File: src/rtl/eth_tx_mii_framer.sv
// AXI4-Stream byte stream to 4-bit MII transmitter: preamble/SFD, low-nibble-first data, IFG,
// underrun/oversize abort with tx_er. Optional statistics counters under `ETH_TX_STATS_EN`.
module eth_tx_mii_framer #(
    parameter int DATA_WIDTH      = 8,
    parameter int PREAMBLE_BYTES  = 7,
    parameter int IFG_BYTES       = 12,
    parameter int MAX_FRAME_BYTES = 1518
) (
    input  logic                  clk,
    input  logic                  rst,
    input  logic [DATA_WIDTH-1:0] s_axis_tdata,
    input  logic                  s_axis_tvalid,
    output logic                  s_axis_tready,
    input  logic                  s_axis_tlast,
    output logic [3:0]            mii_txd,
    output logic                  mii_tx_en,
    output logic                  mii_tx_er,
    output logic                  busy,
    output logic                  underrun,
    output logic                  oversize
`ifdef ETH_TX_STATS_EN
    ,
    output logic [31:0]           stat_frames,
    output logic [31:0]           stat_bytes,
    output logic [15:0]           stat_errors
`endif
);

    typedef enum logic [2:0] {
        S_IDLE, S_PREAMBLE, S_DATA, S_ERROR, S_DRAIN, S_IFG
    } state_t;

    // r_cnt value on the SFD (0xD) cycle, and the value just before it.
    localparam logic [15:0] PRE_SFD     = 16'(2 * PREAMBLE_BYTES + 1);
    localparam logic [15:0] PRE_PRE_SFD = 16'(2 * PREAMBLE_BYTES);
    localparam logic [15:0] IFG_LAST    = 16'(2 * IFG_BYTES - 1);
    localparam logic [15:0] MAX_BYTES   = 16'(MAX_FRAME_BYTES);

    state_t      r_state;
    logic [15:0] r_cnt;
    logic [15:0] r_bytes;
    logic [3:0]  r_hi;
    logic        r_last;
    logic        r_err_last;
    logic [3:0]  r_txd;
    logic        r_tx_en;
    logic        r_tx_er;

    logic        w_sfd;
    logic        w_hi;
    logic        w_req;
    logic [15:0] w_bytes_inc;

    // A byte transfers on a rising edge where s_axis_tvalid && s_axis_tready; tready is a function of state only.
    assign w_sfd         = (r_state == S_PREAMBLE) && (r_cnt == PRE_SFD);
    assign w_hi          = (r_state == S_DATA) && r_cnt[0];
    assign w_req         = w_sfd || (w_hi && !r_last);
    assign s_axis_tready = w_req || (r_state == S_DRAIN);
    assign underrun      = w_req && !s_axis_tvalid;
    assign oversize      = w_req && s_axis_tvalid && (r_bytes >= MAX_BYTES);
    assign w_bytes_inc   = (r_bytes == 16'hFFFF) ? r_bytes : r_bytes + 16'd1;

    assign mii_txd   = r_txd;
    assign mii_tx_en = r_tx_en;
    assign mii_tx_er = r_tx_er;
    assign busy      = (r_state != S_IDLE);

    always_ff @(posedge clk) begin
        if (rst) begin
            r_state    <= S_IDLE;
            r_cnt      <= 16'd0;
            r_bytes    <= 16'd0;
            r_hi       <= 4'd0;
            r_last     <= 1'b0;
            r_err_last <= 1'b0;
            r_txd      <= 4'd0;
            r_tx_en    <= 1'b0;
            r_tx_er    <= 1'b0;
        end else if (w_req) begin
            // Byte request on the SFD cycle or a high-nibble cycle: accept, abort on underrun or oversize.
            r_cnt <= 16'd0;
            if (!s_axis_tvalid) begin
                r_state    <= S_ERROR;
                r_err_last <= 1'b0;
                r_txd      <= 4'd0;
                r_tx_en    <= 1'b1;
                r_tx_er    <= 1'b1;
            end else begin
                r_bytes <= w_bytes_inc;
                if (r_bytes >= MAX_BYTES) begin
                    r_state    <= S_ERROR;
                    r_err_last <= s_axis_tlast;
                    r_txd      <= 4'd0;
                    r_tx_en    <= 1'b1;
                    r_tx_er    <= 1'b1;
                end else begin
                    r_state <= S_DATA;
                    r_hi    <= s_axis_tdata[7:4];
                    r_last  <= s_axis_tlast;
                    r_txd   <= s_axis_tdata[3:0];
                    r_tx_en <= 1'b1;
                    r_tx_er <= 1'b0;
                end
            end
        end else begin
            case (r_state)
                S_IDLE: begin
                    r_txd   <= 4'd0;
                    r_tx_en <= 1'b0;
                    r_tx_er <= 1'b0;
                    if (s_axis_tvalid) begin
                        r_state <= S_PREAMBLE;
                        r_cnt   <= 16'd0;
                        r_bytes <= 16'd0;
                        r_txd   <= 4'h5;
                        r_tx_en <= 1'b1;
                    end
                end
                S_PREAMBLE: begin
                    r_cnt <= r_cnt + 16'd1;
                    r_txd <= (r_cnt == PRE_PRE_SFD) ? 4'hD : 4'h5;
                end
                S_DATA: begin
                    if (!r_cnt[0]) begin
                        r_cnt <= 16'd1;
                        r_txd <= r_hi;
                    end else begin
                        // High nibble of the tlast byte has just gone out.
                        r_state <= S_IFG;
                        r_cnt   <= 16'd0;
                        r_txd   <= 4'd0;
                        r_tx_en <= 1'b0;
                    end
                end
                S_ERROR: begin
                    if (r_cnt == 16'd1) begin
                        r_state <= r_err_last ? S_IFG : S_DRAIN;
                        r_cnt   <= 16'd0;
                        r_txd   <= 4'd0;
                        r_tx_en <= 1'b0;
                        r_tx_er <= 1'b0;
                    end else begin
                        r_cnt <= r_cnt + 16'd1;
                    end
                end
                S_DRAIN: begin
                    if (s_axis_tvalid && s_axis_tlast) begin
                        r_state <= S_IFG;
                        r_cnt   <= 16'd0;
                    end
                end
                S_IFG: begin
                    if (r_cnt == IFG_LAST) begin
                        r_state <= S_IDLE;
                        r_cnt   <= 16'd0;
                    end else begin
                        r_cnt <= r_cnt + 16'd1;
                    end
                end
                default: r_state <= S_IDLE;
            endcase
        end
    end

`ifdef ETH_TX_STATS_EN
    logic [31:0] r_stat_frames;
    logic [31:0] r_stat_bytes;
    logic [15:0] r_stat_errors;

    always_ff @(posedge clk) begin
        if (rst) begin
            r_stat_frames <= 32'd0;
            r_stat_bytes  <= 32'd0;
            r_stat_errors <= 32'd0;
        end else begin
            if (w_hi && r_last) begin
                r_stat_frames <= r_stat_frames + 32'd1;
                r_stat_bytes  <= r_stat_bytes + {16'd0, r_bytes};
            end
            if (underrun || oversize) begin
                r_stat_errors <= r_stat_errors + 16'd1;
            end
        end
    end

    assign stat_frames = r_stat_frames;
    assign stat_bytes  = r_stat_bytes;
    assign stat_errors = r_stat_errors;
`endif

endmodule

File: config.mk
export PLATFORM = ihp-sg13g2
export DESIGN_NAME = eth_tx_mii_framer
export DESIGN_NICKNAME = d
export VERILOG_FILES = /design/src/rtl/eth_tx_mii_framer.sv
export SDC_FILE = /design/constraint.sdc
export NUM_CORES = 1
export LEC_CHECK = 0
export BUFFER_PORTS_ARGS = -buffer_cell sg13g2_buf_2
export CAP_MARGIN = 5
export CORE_ASPECT_RATIO = 1.4
export CORE_MARGIN = 20
export CORE_UTILIZATION = 55
export DETAILED_ROUTE_END_ITERATION = 8
export MAX_ROUTING_LAYER = Metal4
export PLACE_DENSITY_LB_ADDON = 0.25
export SYNTH_ARGS = -nofsm -noshare
export SYNTH_HDL_FRONTEND = slang
export SYNTH_SLANG_ARGS = --single-unit
File: constraint.sdc
create_clock -name clk -period 1.4 [get_ports clk]
set_input_delay 0.07 -clock clk [delete_from_list [all_inputs] [get_ports clk]]
set_output_delay 0.07 -clock clk [all_outputs]
set_load 0.03 [all_outputs]
== Word-level counts from Yosys, hierarchy flattened ==
Index checks and enable logic that the tools add are counted.
Widths: inputs -> output; s select.

* Equal/unequal tests: 21
* Bitwise logic cells: 1
* Multiplexer cells: 39
* Magnitude comparators: 1
* Reduce and logical (&&, ||, !) cells: 27
* Add/sub/neg operators: 2

{| class="wikitable"
|+ Operators with widths
! operator !! number
|-
| $mux 16 || 8
|-
| $pmux 16 s6 || 1
|-
| $add 16x1->16 const B || 2
|-
| $eq 16x4->1 const B || 2
|-
| $mux 4 || 6
|-
| $mux 3 || 7
|-
| $pmux 3 s6 || 1
|-
| $eq 16x1->1 const B || 1
|-
| $eq 16x16->1 const B || 1
|-
| $eq 16x5->1 const B || 1
|-
| $ge 16x11->1 const B || 1
|-
| $pmux 4 s4 || 1
|-
| $mux 1 || 13
|-
| $ne 3x3->1 const B || 4
|-
| $reduce_and 3->1 || 3
|-
| $ne 2x2->1 const B || 4
|-
| $logic_and 1x1->1 || 7
|-
| $eq 3x2->1 const B || 2
|-
| $eq 3x3->1 const B || 2
|-
| $reduce_and 2->1 || 3
|-
| $reduce_and 6->1 || 1
|-
| $reduce_bool 3->1 || 2
|-
| $reduce_bool 6->1 || 1
|-
| $reduce_bool 5->1 || 1
|-
| 13 further kinds || 16
|}

* Bits of input ports: 12
* Register bits after elaboration: 47
* Output and inout port bits: 10

== Longest topological paths before layout ==
Gate-level depths: netlist (run 1).

* Depth after elaboration: 6
* Mapped depth: 8
* Gate-level depth less buffers: 6

== Least setup slack after synthesis (run 1) ==
No wires, ideal clock.

* Path kind: register -> register
* From: reg r_cnt[1]
* To: reg r_err_last
* Data required time: 1.276 ns
* Arrival time: 1.314 ns
* Slack: -0.039 ns
* Stages on the path, launching flop included: 7
* Cells stage by stage: dfrbpq_1 and4_2 and3_2 a21oi_2 nor3_1 a22oi_1 nor2_1

* Longest elaborated chain between the ends: 4

{| class="wikitable"
|+ Ends and longest elaborated chain
! what !! RTL line !! source
|-
| from (decl) || 40 || <nowiki>logic [15:0] r_cnt;</nowiki>
|-
| from (signal assigned) || 120 || <nowiki>r_cnt <= r_cnt + 16'd1;</nowiki>
|-
| from (signal assigned) || 143 || <nowiki>r_cnt <= r_cnt + 16'd1;</nowiki>
|-
| from (signal assigned) || 157 || <nowiki>r_cnt <= r_cnt + 16'd1;</nowiki>
|-
| $eq 16x4->1 || 55 || <nowiki>assign w_sfd = (r_state == S_PREAMBLE) && (r_cnt == PRE_SFD);</nowiki>
|-
| $logic_and 1x1->1 || 55 ||
|-
| $logic_or 1x1->1 || 57 || <nowiki>assign w_req = w_sfd || (w_hi && !r_last);</nowiki>
|-
| $reduce_and 2->1 (no source line) || - ||
|-
| to (signal assigned) || 92 || <nowiki>r_err_last <= s_axis_tlast;</nowiki>
|-
| to (decl) || 44 || <nowiki>logic r_err_last;</nowiki>
|}

Every way passes these cells.
A chain may end at the register's enable or synchronous reset.

== Worst setup path after layout (run 1) ==
* From: reg r_cnt[11]
* To: reg r_bytes[12]

* Longest elaborated chain between the ends: 5
* Elaborated cells on any way between the ends: 8

{| class="wikitable"
|+ Ends and longest elaborated chain
! what !! RTL line !! source
|-
| $eq 16x4->1 * || 55 ||
|-
| $logic_and 1x1->1 * || 55 ||
|-
| $logic_or 1x1->1 * || 57 ||
|-
| $ne 2x2->1 (no source line) / $reduce_bool 2->1 (equally long branches) || - ||
|-
| $reduce_and 4->1 (no source line) || - ||
|-
| to (signal assigned) || 89 || <nowiki>r_bytes <= w_bytes_inc;</nowiki>
|-
| to (decl) || 41 || <nowiki>logic [15:0] r_bytes;</nowiki>
|}

Every way passes the cells marked *; elsewhere a longest branch is shown, timed or not.

==> results of run 1 <==
cell families (layout without fill, tap and decap cells):
family,Yosys count,after routing
other,1,47
flip-flops,47,47
AND/OR/NAND/NOR,178,178
buffers and inverters,25,100
multiplexers,7,7
XOR/XNOR,10,10
AO/OA/AOI/OAI,71,71
critical path, stage by stage (launching register included):
cell	delay [ps]
dfrbpq_1	220
nor4_2	190
and3_2	210
a21o_1	150
buf_8	100
buf_2	80
a21oi_2	80
nand2b_1	80
mux2_1	160
repair_timing:
| action | CTS | global route |
|---|---|---|
| endpoints found under the setup margin | 4 | 34 |
| hold buffers | 2 | 3 |
| setup buffers | 3 | 7 |
| gates resized for setup | 6 | 22 |
| pin swaps | 2 | 14 |
| endpoints found under the hold margin | 2 | 3 |
power by group through the flow:
stage | Clock (mW) | Combinational, mW | Sequential [mW]
2_1_floorplan | 0 | 0.211 | 1.89
3_3_place_gp | 0 | 0.335 | 1.88
3_5_place_dp | 0 | 0.337 | 1.88
4_1_cts | 0.553 | 0.346 | 1.86
5_1_grt | 0.602 | 0.396 | 1.86
6_report | 0.528 | 0.362 | 1.86
sequential cells by signal, indices dropped and copies added, names as in the netlist:
register,flops
mii_tx_en,1
r_cnt,16
r_state,3
mii_tx_er,1
mii_txd,4
r_err_last,1
r_last,1
r_hi,4
r_bytes,16
routing by layer:
| layer | vias up | share of wire | track usage |
|---|---|---|---|
| Metal1 | 1434 | - | - |
| Metal2 | 1203 | 0.61 | 0.2230 |
| Metal3 | 121 | 0.33 | 0.08980 |
| Metal4 | 0 | 0.069 | 0.0002473 |
| Metal5 | - | 0 | - |
metrics by stage:
step | hold WS [ps] | cell area (um^2)
floorplan | 175.8 | 5487
global route | 5.299 | 6347
detailed placement | 247.2 | 5919
CTS | 2.579 | 6129
global placement | 241.3 | 5919
finish | 23.59 | 6347
cells in the mapped netlist:
cell type  number
a22oi_1         5
o21ai_1        17
nand2_1        22
a21o_1         10
inv_1          11
xor2_1          3
and3_2          1
and4_2          1
buf_1           8
xnor2_1         7
nor2b_1         9
nand3_1        13
nor4_1          3
nor3_2          1
and2_1         15
or4_1           3
nor4_2          3
dfrbpq_1       47
or2_1           5
and3_1          5
nor3_1         19
and4_1          6
nand3b_1        1
nand2b_1       11
buf_2           6
a21oi_2         3
a221oi_1        9
tiehi           1
or3_1           1
a21oi_1        27
nand4_1         9
mux2_1          7
nor2_1         50
worst max-delay path by stage:
stage / to / start / slack [ps] / depth (start not counted)
floorplan: r_bytes[11] / r_cnt[1] / 90 / 6
global placement: r_hi[2] / r_cnt[8] / 80 / 7
detailed placement: r_hi[2] / r_cnt[3] / 30 / 7
CTS: oversize / r_cnt[15] / -7 / 6
global route: oversize / r_cnt[9] / -50 / 6
finish: r_bytes[12] / r_cnt[11] / 20 / 8
final cells by class:
| type | count | area, um^2 |
|---|---|---|
| Multi-Input combinational cell | 266 | 2713 |
| Fill cell | 438 | 2546 |
| Sequential cell | 47 | 2315 |
| Timing Repair Buffer | 79 | 782.0 |
| Tie cell | 47 | 341.1 |
| Clock buffer | 9 | 130.6 |
| Inverter | 11 | 59.88 |
| Clock inverter | 1 | 5.443 |
==> summary.md, run 1 <==
| Metric | Value |
|---|---|
| Status | finished clean |
| Area share of the largest cell type after synthesis | 0.4475 |
| Routed length per instance | roughly 22 um |
| Max Slew Vio Count | 0 |
| Area Overhead vs Synth | 23.34% |
| Post-synthesis mux area share | 0.02468 |
| Final setup margin | 17.45 ps |
| Final #Nets | around 470 |
| Max Root-Sink Buffers | 2 |
| Post-synthesis sequential area ratio | 0.4475 |
| Initial Utilization | 0.5787 |
| H-tree depth | 3 |
| Tmin final | 1383 ps |
| Most common cell after layout, fill and taps aside | nor2_1 |
| CP Capture Type | flop |
| Synth unique cells | 33 |
| Post-synthesis compound-gate area fraction | 0.1467 |
| Vias | 2,758 |
| Psw | 0.5280 mW |
| Number of DRC markers in iteration 0 | 247 |
| Final hold vios | 0 |
| GRT Util Overall | 0.1032 |
| Share of layout cells above drive strength 1 | 0.1478 |
| # rows | 29 |
| Initial antenna violation count | 0 |
| Flop pwr share | 0.676 |
| Root buffer cell | buf_4 |
| Global route total overflow | 0 |
| Area of the die | around 19,000 um^2 |
| Port buffer count | 21 |
| Most frequent cells in the layout | nor2_1 (50), tiehi (47), buf_1 (41) |
| Top cells by area, synth | dfrbpq_1 (45%), nor2_1 (7.1%), a21oi_1 (4.8%), nor3_1 (3.3%), nand2_1 (3.1%) |
| Worst Setup Start Kind | flop |
| Switching Fraction | 0.1919 |
| Fmax | 723.3 MHz |
| Mean area per synthesized cell | 15.18 um^2 |
| Number of global-route vias before repair | 2,555 |
| Clock sinks | 47 |
| MaxCap Viol Count | 0 |
| Cell Count, Final, Fillers Out | 460 |
| Pwr Density | 433.6 nW/um^2 |
| N_taps | 0 |
| RSZ-0062 raised after global routing | true |
| Worst slew pin tran | 352.8 ps |
| Internal power component | between 2 and 2.5 mW |
| Largest net degree at the start of global routing | 9 |
| Largest area contributor in the netlist | dfrbpq_1 |
| Worst VDD drop | 8.832 mV |
| Total wire length | 10,110 um |
| CP Data Arrival Time | 1500 ps |
| Die Wd | 121.7 um |
| Final worst path period share | 0.9875 |
| First-pass GRT wire length | 15,570 um |
| Cell count after synthesis | between 300 and 400 |
| Worst r2r src | r_cnt[11] |
| Metal2 Wirelength | 6117 um |
| Latest clock arrival within the worst-skew pair | roughly 230 ps |
| Ant diodes | 0 |
| Placed cell count | around 440 |
| Metal4 WL | ~700 um |
| CTS tree | built |
| Reg2Reg Setup Slack | 20 ps |
| DRT Pass-1 Iters | 4 |
| Synth Cell Area | around 5000 um^2 |
| Residual DRC count | 0 |
| R2r endpoint | r_bytes[12] |
| Pre-CTS setup slack | 27.67 ps |
| Clk network pwr share | 0.192 |
| Hold depth | 3 |
| CTS Buf Count | 9 |
| Setup violators final | 0 |
| Die Y | 154.4 um |
| Xor and xnor area share after synthesis | 0.02821 |
| Synth warnings | 1 |
| Worst Reg-to-Reg Cells | 8 |
| Clock-pin slew of the registers on the worst-case setup and hold paths | 50 ps |
| Max FO, Critical Path | 5 |
| Slew margin rel. | 0.8593 |
| Hold Startpoint | s_axis_tdata[3] |
| Routed wl Metal3 | between 3000 and 4000 um |
| Setup TNS | 0 ps |
| Final ANT Viol Nets | 0 |
| Routability cong. | 0.5712 |
| PnR Total Power | 2.752 mW |
| I/O pin cnt | 22 |
| Leakage | 190.6 nW |
| Clock skew | about 8 ps |
| Hold WC Path Type | in -> reg |
| DR vias/cell | 5.996 |
| Largest family of logic cells by synthesized area | simple AND/OR/NAND/NOR gates |
| Seq cells post-synth | 47 |
| Worst Hold End | mii_txd[3] |
| Logic pwr share | 0.132 |
| Layout Utilization | 0.7137 |
| Crit Path Category | reg -> reg |
| Simple-gate share of the synthesized area | 0.3181 |
| WP data required | 1510 ps |
| Core ar. | a little under 9000 um^2 |
| Dpl hpwl | 8030 um |
| Max-fanout violation count | 0 |
No activity file was read; power rests on OpenSTA's default activity.
==> run 2, diff against run 1 <==
ABC_AREA = 1   (was not set)
==> summary.md, run 2 <==
| Metric | Value |
|---|---|
| Setup TNS | -4.568 ps |
| RSZ-0062 raised after global routing | true |
| Largest family of logic cells by synthesized area | simple AND/OR/NAND/NOR gates |
| Final ANT Viol Nets | 0 |
| Latest clock arrival within the worst-skew pair | 230 ps |
| Seq cells post-synth | 47 |
| Residual DRC count | 0 |
| Most instantiated cells after synthesis | nand2_1 (78), nor2_1 (54), dfrbpq_1 (47) |
| Die Wd | 121.9 um |
| Routability cong. | 0.5841 |
| Initial antenna violation count | 0 |
| Area of the die | 18,860 um^2 |
| Area share of the largest cell type after synthesis | 0.4454 |
| Post-route cell area | around 6300 um^2 |
| Xor and xnor area share after synthesis | 0.005616 |
| Root buffer cell | buf_4 |
| Post-synthesis mux area share | 0 |
| Psw | slightly below 0.7 mW |
| Area Overhead vs Synth | 22.78% |
| CP Data Arrival Time | 1500 ps |
| Most used cell, CP | nand2_2 |
| Synth warnings | 1 |
| Logic pwr share | 0.198 |
| Synth Cell Area | between 5000 and 6000 um^2 |
| Most frequent cells in the layout | nand2_1 (67), tiehi (47), buf_1 (47) |
| Final setup margin | -4.568 ps |
| Final hold vios | 0 |
| Synth unique cells | 32 |
| Clock-pin slew of the registers on the worst-case setup and hold paths | 50 ps |
| Number of DRC markers in iteration 0 | 209 |
| Worst Reg-to-Reg Cells | 11 |
| Total wire length | between 9000 and 10,000 um |
| CP cell instances | inv_2 -> nand2_2 -> nor3_2 -> nand4_1 -> buf_1 -> nand3_1 -> nand2_2 -> nor2b_2 -> buf_8 -> nand2_1 -> a21oi_2 |
| PnR Total Power | 3.047 mW |
| Internal power component | 2.355 mW |
| Failing checks | negative setup slack |
| DR vias/cell | 5.563 |
| # rows | 29 |
| CP max stage cell | dfrbpq_2 |
| Final worst path period share | 1.003 |
| Clk network pwr share | 0.172 |
| Status | finished, violations left |
| Slew margin rel. | 0.9058 |
| Clock sinks | 47 |
| Flop pwr share | 0.630 |
| Most common cell in the netlist | nand2_1 |
| CP peak stage delay | 210 ps |
| First-pass GRT wire length | 15,600 um |
| Setup crit start | r_cnt[6] |
| Final #Nets | roughly 520 |
| Dpl hpwl | 7654 um |
| Hold depth | 3 |
| Share of layout cells above drive strength 1 | 0.2087 |
| Largest area contributor in the netlist | dfrbpq_1 |
| Max-fanout violation count | 0 |
| Die Y | 154.7 um |
| Max Root-Sink Buffers | 2 |
| Max Slew Vio Count | 0 |
| Routed length per instance | 19.49 um |
| Tmin final | 1405 ps |
| Worst r2r src | r_cnt[6] |
| Vias | 2,826 |
| Ant diodes | 0 |
| Hold WC Path Type | in -> reg |
| Post-synthesis sequential area ratio | 0.4454 |
| Crit Path Category | reg -> reg |
| I/O pin cnt | 22 |
| GRT Util Overall | 0.1014 |
| Largest registers | r_bytes x16, r_cnt x16 |
| Global route total overflow | 0 |
| Setup violators final | 1 |
| Placed cell area | 5886 um^2 |
| Pre-CTS setup slack | -39.35 ps |
| Leakage | 191.1 nW |
| CTS Buf Count | 9 |
| MaxCap Viol Count | 0 |
| Post-synthesis compound-gate area fraction | 0.1186 |
| CTS tree | built |
| Simple-gate share of the synthesized area | 0.3507 |
| Fmax | around 700 MHz |
| Max FO, Critical Path | 8 |
| Initial Utilization | 0.5779 |
| Fillers | between 400 and 500 |
| H-tree depth | 3 |
| Port buffer count | 21 |
| WP data required | 1500 ps |
| CP Capture Type | flop |
| Worst VDD drop | about 5.9 mV |
| Cell count after synthesis | 383 |
| Hold Startpoint | s_axis_tdata[0] |
| Switching Fraction | 0.2271 |
| Worst slew pin tran | 236.3 ps |
| Worst Setup Start Kind | flop |
| Largest net degree at the start of global routing | 9 |
| Top_reg_cell synth | dfrbpq_1 |
| Pwr Density | 480.1 nW/um^2 |
| DRT Pass-1 Iters | 4 |
| Number of global-route vias before repair | 2,663 |
| Hold slack final | 25.54 ps |
| Clock skew | ~7.0 ps |
| Most common cell after layout, fill and taps aside | nand2_1 |
| Core ar. | just under 9000 um^2 |
| Mean area per synthesized cell | 13.50 um^2 |
| N_taps | 0 |
| Top cells by area, synth | dfrbpq_1 (45%), nand2_1 (11%), nor2_1 (7.6%), a21oi_1 (6.0%), inv_1 (4.2%) |
-- run 2: final timing paths --
check           endpoint  slack [ps]
max           r_bytes[3]          -5
min           mii_txd[0]          30
max reg2reg   r_bytes[3]          -5
min reg2reg  r_bytes[11]         290
-- run 2: stage by stage --
step           cells    util
5_1_grt          508  0.7095
3_5_place_dp     482  0.6580
6_report         508  0.7095
2_1_floorplan    429       -
3_3_place_gp     482  0.6580
4_1_cts          496  0.6783
-- run 2: area by class of cell --
type / instances / area [um^2] / share of cell area
clock buffer: 9 / 130.6 / 0.02058
clock inverter: 1 / 5.443 / 0.0008576
inverter: 45 / 266.7 / 0.04202
multi-input combinational: 281 / 2573 / 0.4054
sequential: 47 / 2317 / 0.3651
tie: 47 / 341.1 / 0.05375
timing repair buffer: 78 / 713.1 / 0.1123
-- run 2: power by group through the flow --
stage / combinational, mW / clock [mW] / sequential, mW
after floorplan: 0.358 / 0 / 1.96
after global placement: 0.529 / 0 / 1.94
after detailed placement: 0.535 / 0 / 1.94
after CTS: 0.538 / 0.536 / 1.92
after global routing: 0.658 / 0.592 / 1.92
final: 0.602 / 0.524 / 1.92
-- run 2: cells by family after synthesis --
kind of cell    count (synthesis)
compound gates                 63
xor+xnor                        2
buf+inv                        54
flops                          47
other cells                     1
simple gates                  216
-- run 2: what timing repair did --
action / in CTS / in global routing
setup endpoints to repair: 12 / 32
hold buffers: 0 / 1
gates resized for setup: 7 / 43
hold endpoints to repair: 0 / 1
pin swaps: 3 / 12
setup buffers: 4 / 11
cloned: 0 / 0
-- run 2: per-layer routing --
metal | vias to the layer above | routed length [um] | GRT usage
Metal3 | 100 | 3242 | 0.08798
Metal4 | 0 | 511 | 0.002217
Metal1 | 1485 | - | -
Metal5 | - | 0 | -
Metal2 | 1241 | 6149 | 0.2175
-- run 2: worst max-delay path: cells and delay by family (launching register included) --
family	cells	cell delay, ps
buffers and inverters	3	280
DFF	1	210
AOI/OAI and AO/OA	1	70
and+or+nand+nor	7	720
==> run 3, diff against run 2 <==
ABC_AREA = not set   (was 1)
CORE_UTILIZATION = 40   (was 55)
MAX_ROUTING_LAYER = not set   (was Metal4)
==> summary.md, run 3 (synthesized netlist as in run 1, its figures left out) <==
| Metric | Value |
|---|---|
| Residual DRC count | 0 |
| Clock sinks | 47 |
| Register area | 2322 um^2 |
| Max-fanout violation count | 0 |
| Clock-pin slew of the registers on the worst-case setup and hold paths | 50 ps |
| Metal2 Wirelength | 6466 um |
| Vias | 2,764 |
| H-tree depth | 3 |
| CP max stage cell | dfrbpq_1 |
| Fillers | about 750 |
| Final #Nets | 490 |
| Final ANT Viol Nets | 0 |
| Initial Utilization | 0.4192 |
| Most common cell after layout, fill and taps aside | buf_1 |
| Worst VDD drop | 5.982 mV |
| Clock skew | 9.417 ps |
| Number of global-route vias before repair | about 2.6k |
| N_taps | 0 |
| Routed wl Metal3 | ~3400 um |
| WP data required | about 1500 ps |
| CP Capture Type | flop |
| Port buffer count | 21 |
| Hold slack final | 21.10 ps |
| DRT Pass-1 Iters | 4 |
| Root buffer cell | buf_4 |
| Pwr Density | 429.8 nW/um^2 |
| Largest net degree at the start of global routing | 9 |
| CP peak stage delay | 220 ps |
| Area of the die | 23,670 um^2 |
| Status | finished clean |
| Hold WC Path Type | in -> reg |
| CTS tree | built |
| Dpl hpwl | 8208 um |
| Die Wd | roughly 140 um |
| Post-route cell area | 6412 um^2 |
| Latest clock arrival within the worst-skew pair | roughly 240 ps |
| RSZ-0062 raised after global routing | true |
| Worst slew pin tran | 355.5 ps |
| Max Root-Sink Buffers | 2 |
| Final worst path period share | 0.9741 |
| Top Family by Delay on Critical Path | simple AND/OR/NAND/NOR gates |
| CTS Buf Count | 9 |
| Routed length per instance | approximately 22 um |
| Global route total overflow | 0 |
| Metal4 WL | 616 um |
| First-pass GRT wire length | between 15,000 and 20,000 um |
| Buf+Inv Stages, Crit Path | 2 |
| Slew margin rel. | 0.8582 |
| GRT Util Overall | 0.06024 |
| Worst Setup Start Kind | flop |
| Final hold vios | 0 |
| Fmax | 733.3 MHz |
| MaxCap Viol Count | 0 |
| Die Y | 174.2 um |
| CP cell instances | nor4_2 -> and3_2 -> a21o_1 -> buf_4 -> a21oi_2 -> buf_1 -> nand3_1 -> mux2_1 |
| PnR Total Power | 2.756 mW |
| Max Slew Vio Count | 0 |
| Core ar. | 12,280 um^2 |
| Leakage | 382.6 nW |
| Most frequent cells in the layout | buf_1 (61), nor2_1 (50), tiehi (47) |
| Setup violators final | 0 |
| CP Data Arrival Time | roughly 1500 ps |
| Ant diodes | 0 |
| Placed cell area | 5964 um^2 |
| DR vias/cell | 5.795 |
| I/O pin cnt | 22 |
| Multi-input gate area | between 2000 and 3000 um^2 |
| Tmin final | about 1400 ps |
| Largest registers | r_bytes x16, r_cnt x16 |
| Initial antenna violation count | 0 |
| Crit Path Category | reg -> reg |
| Area Overhead vs Synth | 24.61% |
| Share of layout cells above drive strength 1 | 0.1468 |
| Total wire length | ~10,000 um |
| # rows | 34 |
| Max FO, Critical Path | 6 |
| Routability cong. | 0.4580 |
| Number of DRC markers in iteration 0 | between 100 and 150 |
-- run 3: changes by cell type in the layout (fill, tap and decap cells not counted), sizes merged, moves of 9 or more --
| cell | before | now |
|---|---|---|
| a21oi | 40 | 30 |
| and2 | 2 | 15 |
| inv | 46 | 12 |
| a21o | 1 | 10 |
| buf | 86 | 102 |
| nor2 | 60 | 50 |
| nand2 | 84 | 22 |
| a221oi | 0 | 9 |
-- run 3: power by group --
group	internal, mW	switching (mW)
registers	1.85	0.0155
logic	0.141	0.228
clock network	0.238	0.287
-- run 3: path summary, 6_finish.rpt --
path | start | endpoint | slack [ps] | cells after the start
worst max-delay path | r_cnt[12] | r_bytes[10] | 40 | 8
worst min-delay path | s_axis_tdata[7] | r_hi[3] | 20 | 3
worst max register to register | r_cnt[12] | r_bytes[10] | 40 | 8
worst min register to register | mii_tx_en | mii_tx_en | 300 | 2
-- run 3: per-layer routing --
metal | share of wire | global-route usage | vias up
Metal5 | 0 | 0 | -
Metal1 | - | - | 1478
Metal4 | 0.059 | 0.007327 | 0
Metal3 | 0.32 | 0.07393 | 64
Metal2 | 0.62 | 0.1705 | 1222
-- run 3: metrics by stage --
| step | utilization | setup TNS, ps | worst slack, ps | cells |
|---|---|---|---|---|
| 2_1_floorplan | - | 0 | 88.18 | 385 |
| 5_1_grt | 0.5223 | -46.74 | -28.78 | 477 |
| 3_3_place_gp | 0.4858 | 0 | 30.69 | 443 |
| 3_5_place_dp | 0.4858 | 0 | 8.749 | 443 |
| 6_report | 0.5223 | 0 | 36.28 | 477 |
| 4_1_cts | 0.5004 | -2.452 | -2.452 | 456 |
-- run 3: cell type report --
type | instances | share of cell area
Clock inverter | 1 | 0.0008489
Tie cell | 47 | 0.05320
Sequential cell | 47 | 0.3622
Multi-Input combinational cell | 266 | 0.4236
Clock buffer | 9 | 0.02037
Timing Repair Buffer | 96 | 0.1304
Inverter | 11 | 0.009338
-- run 3: worst reg2reg max path: stages, from the launching register on --
cell,delay (ps)
dfrbpq_1,220
nor4_2,160
and3_2,200
a21o_1,140
buf_4,120
a21oi_2,90
buf_1,100
nand3_1,50
mux2_1,160
-- run 3: timing repair --
action	in CTS	in global routing
setup endpoints to repair	7	16
endpoints found under the hold margin	2	1
setup buffers	1	20
hold buffers	2	1
pin swaps	2	13
gates resized for setup	2	26
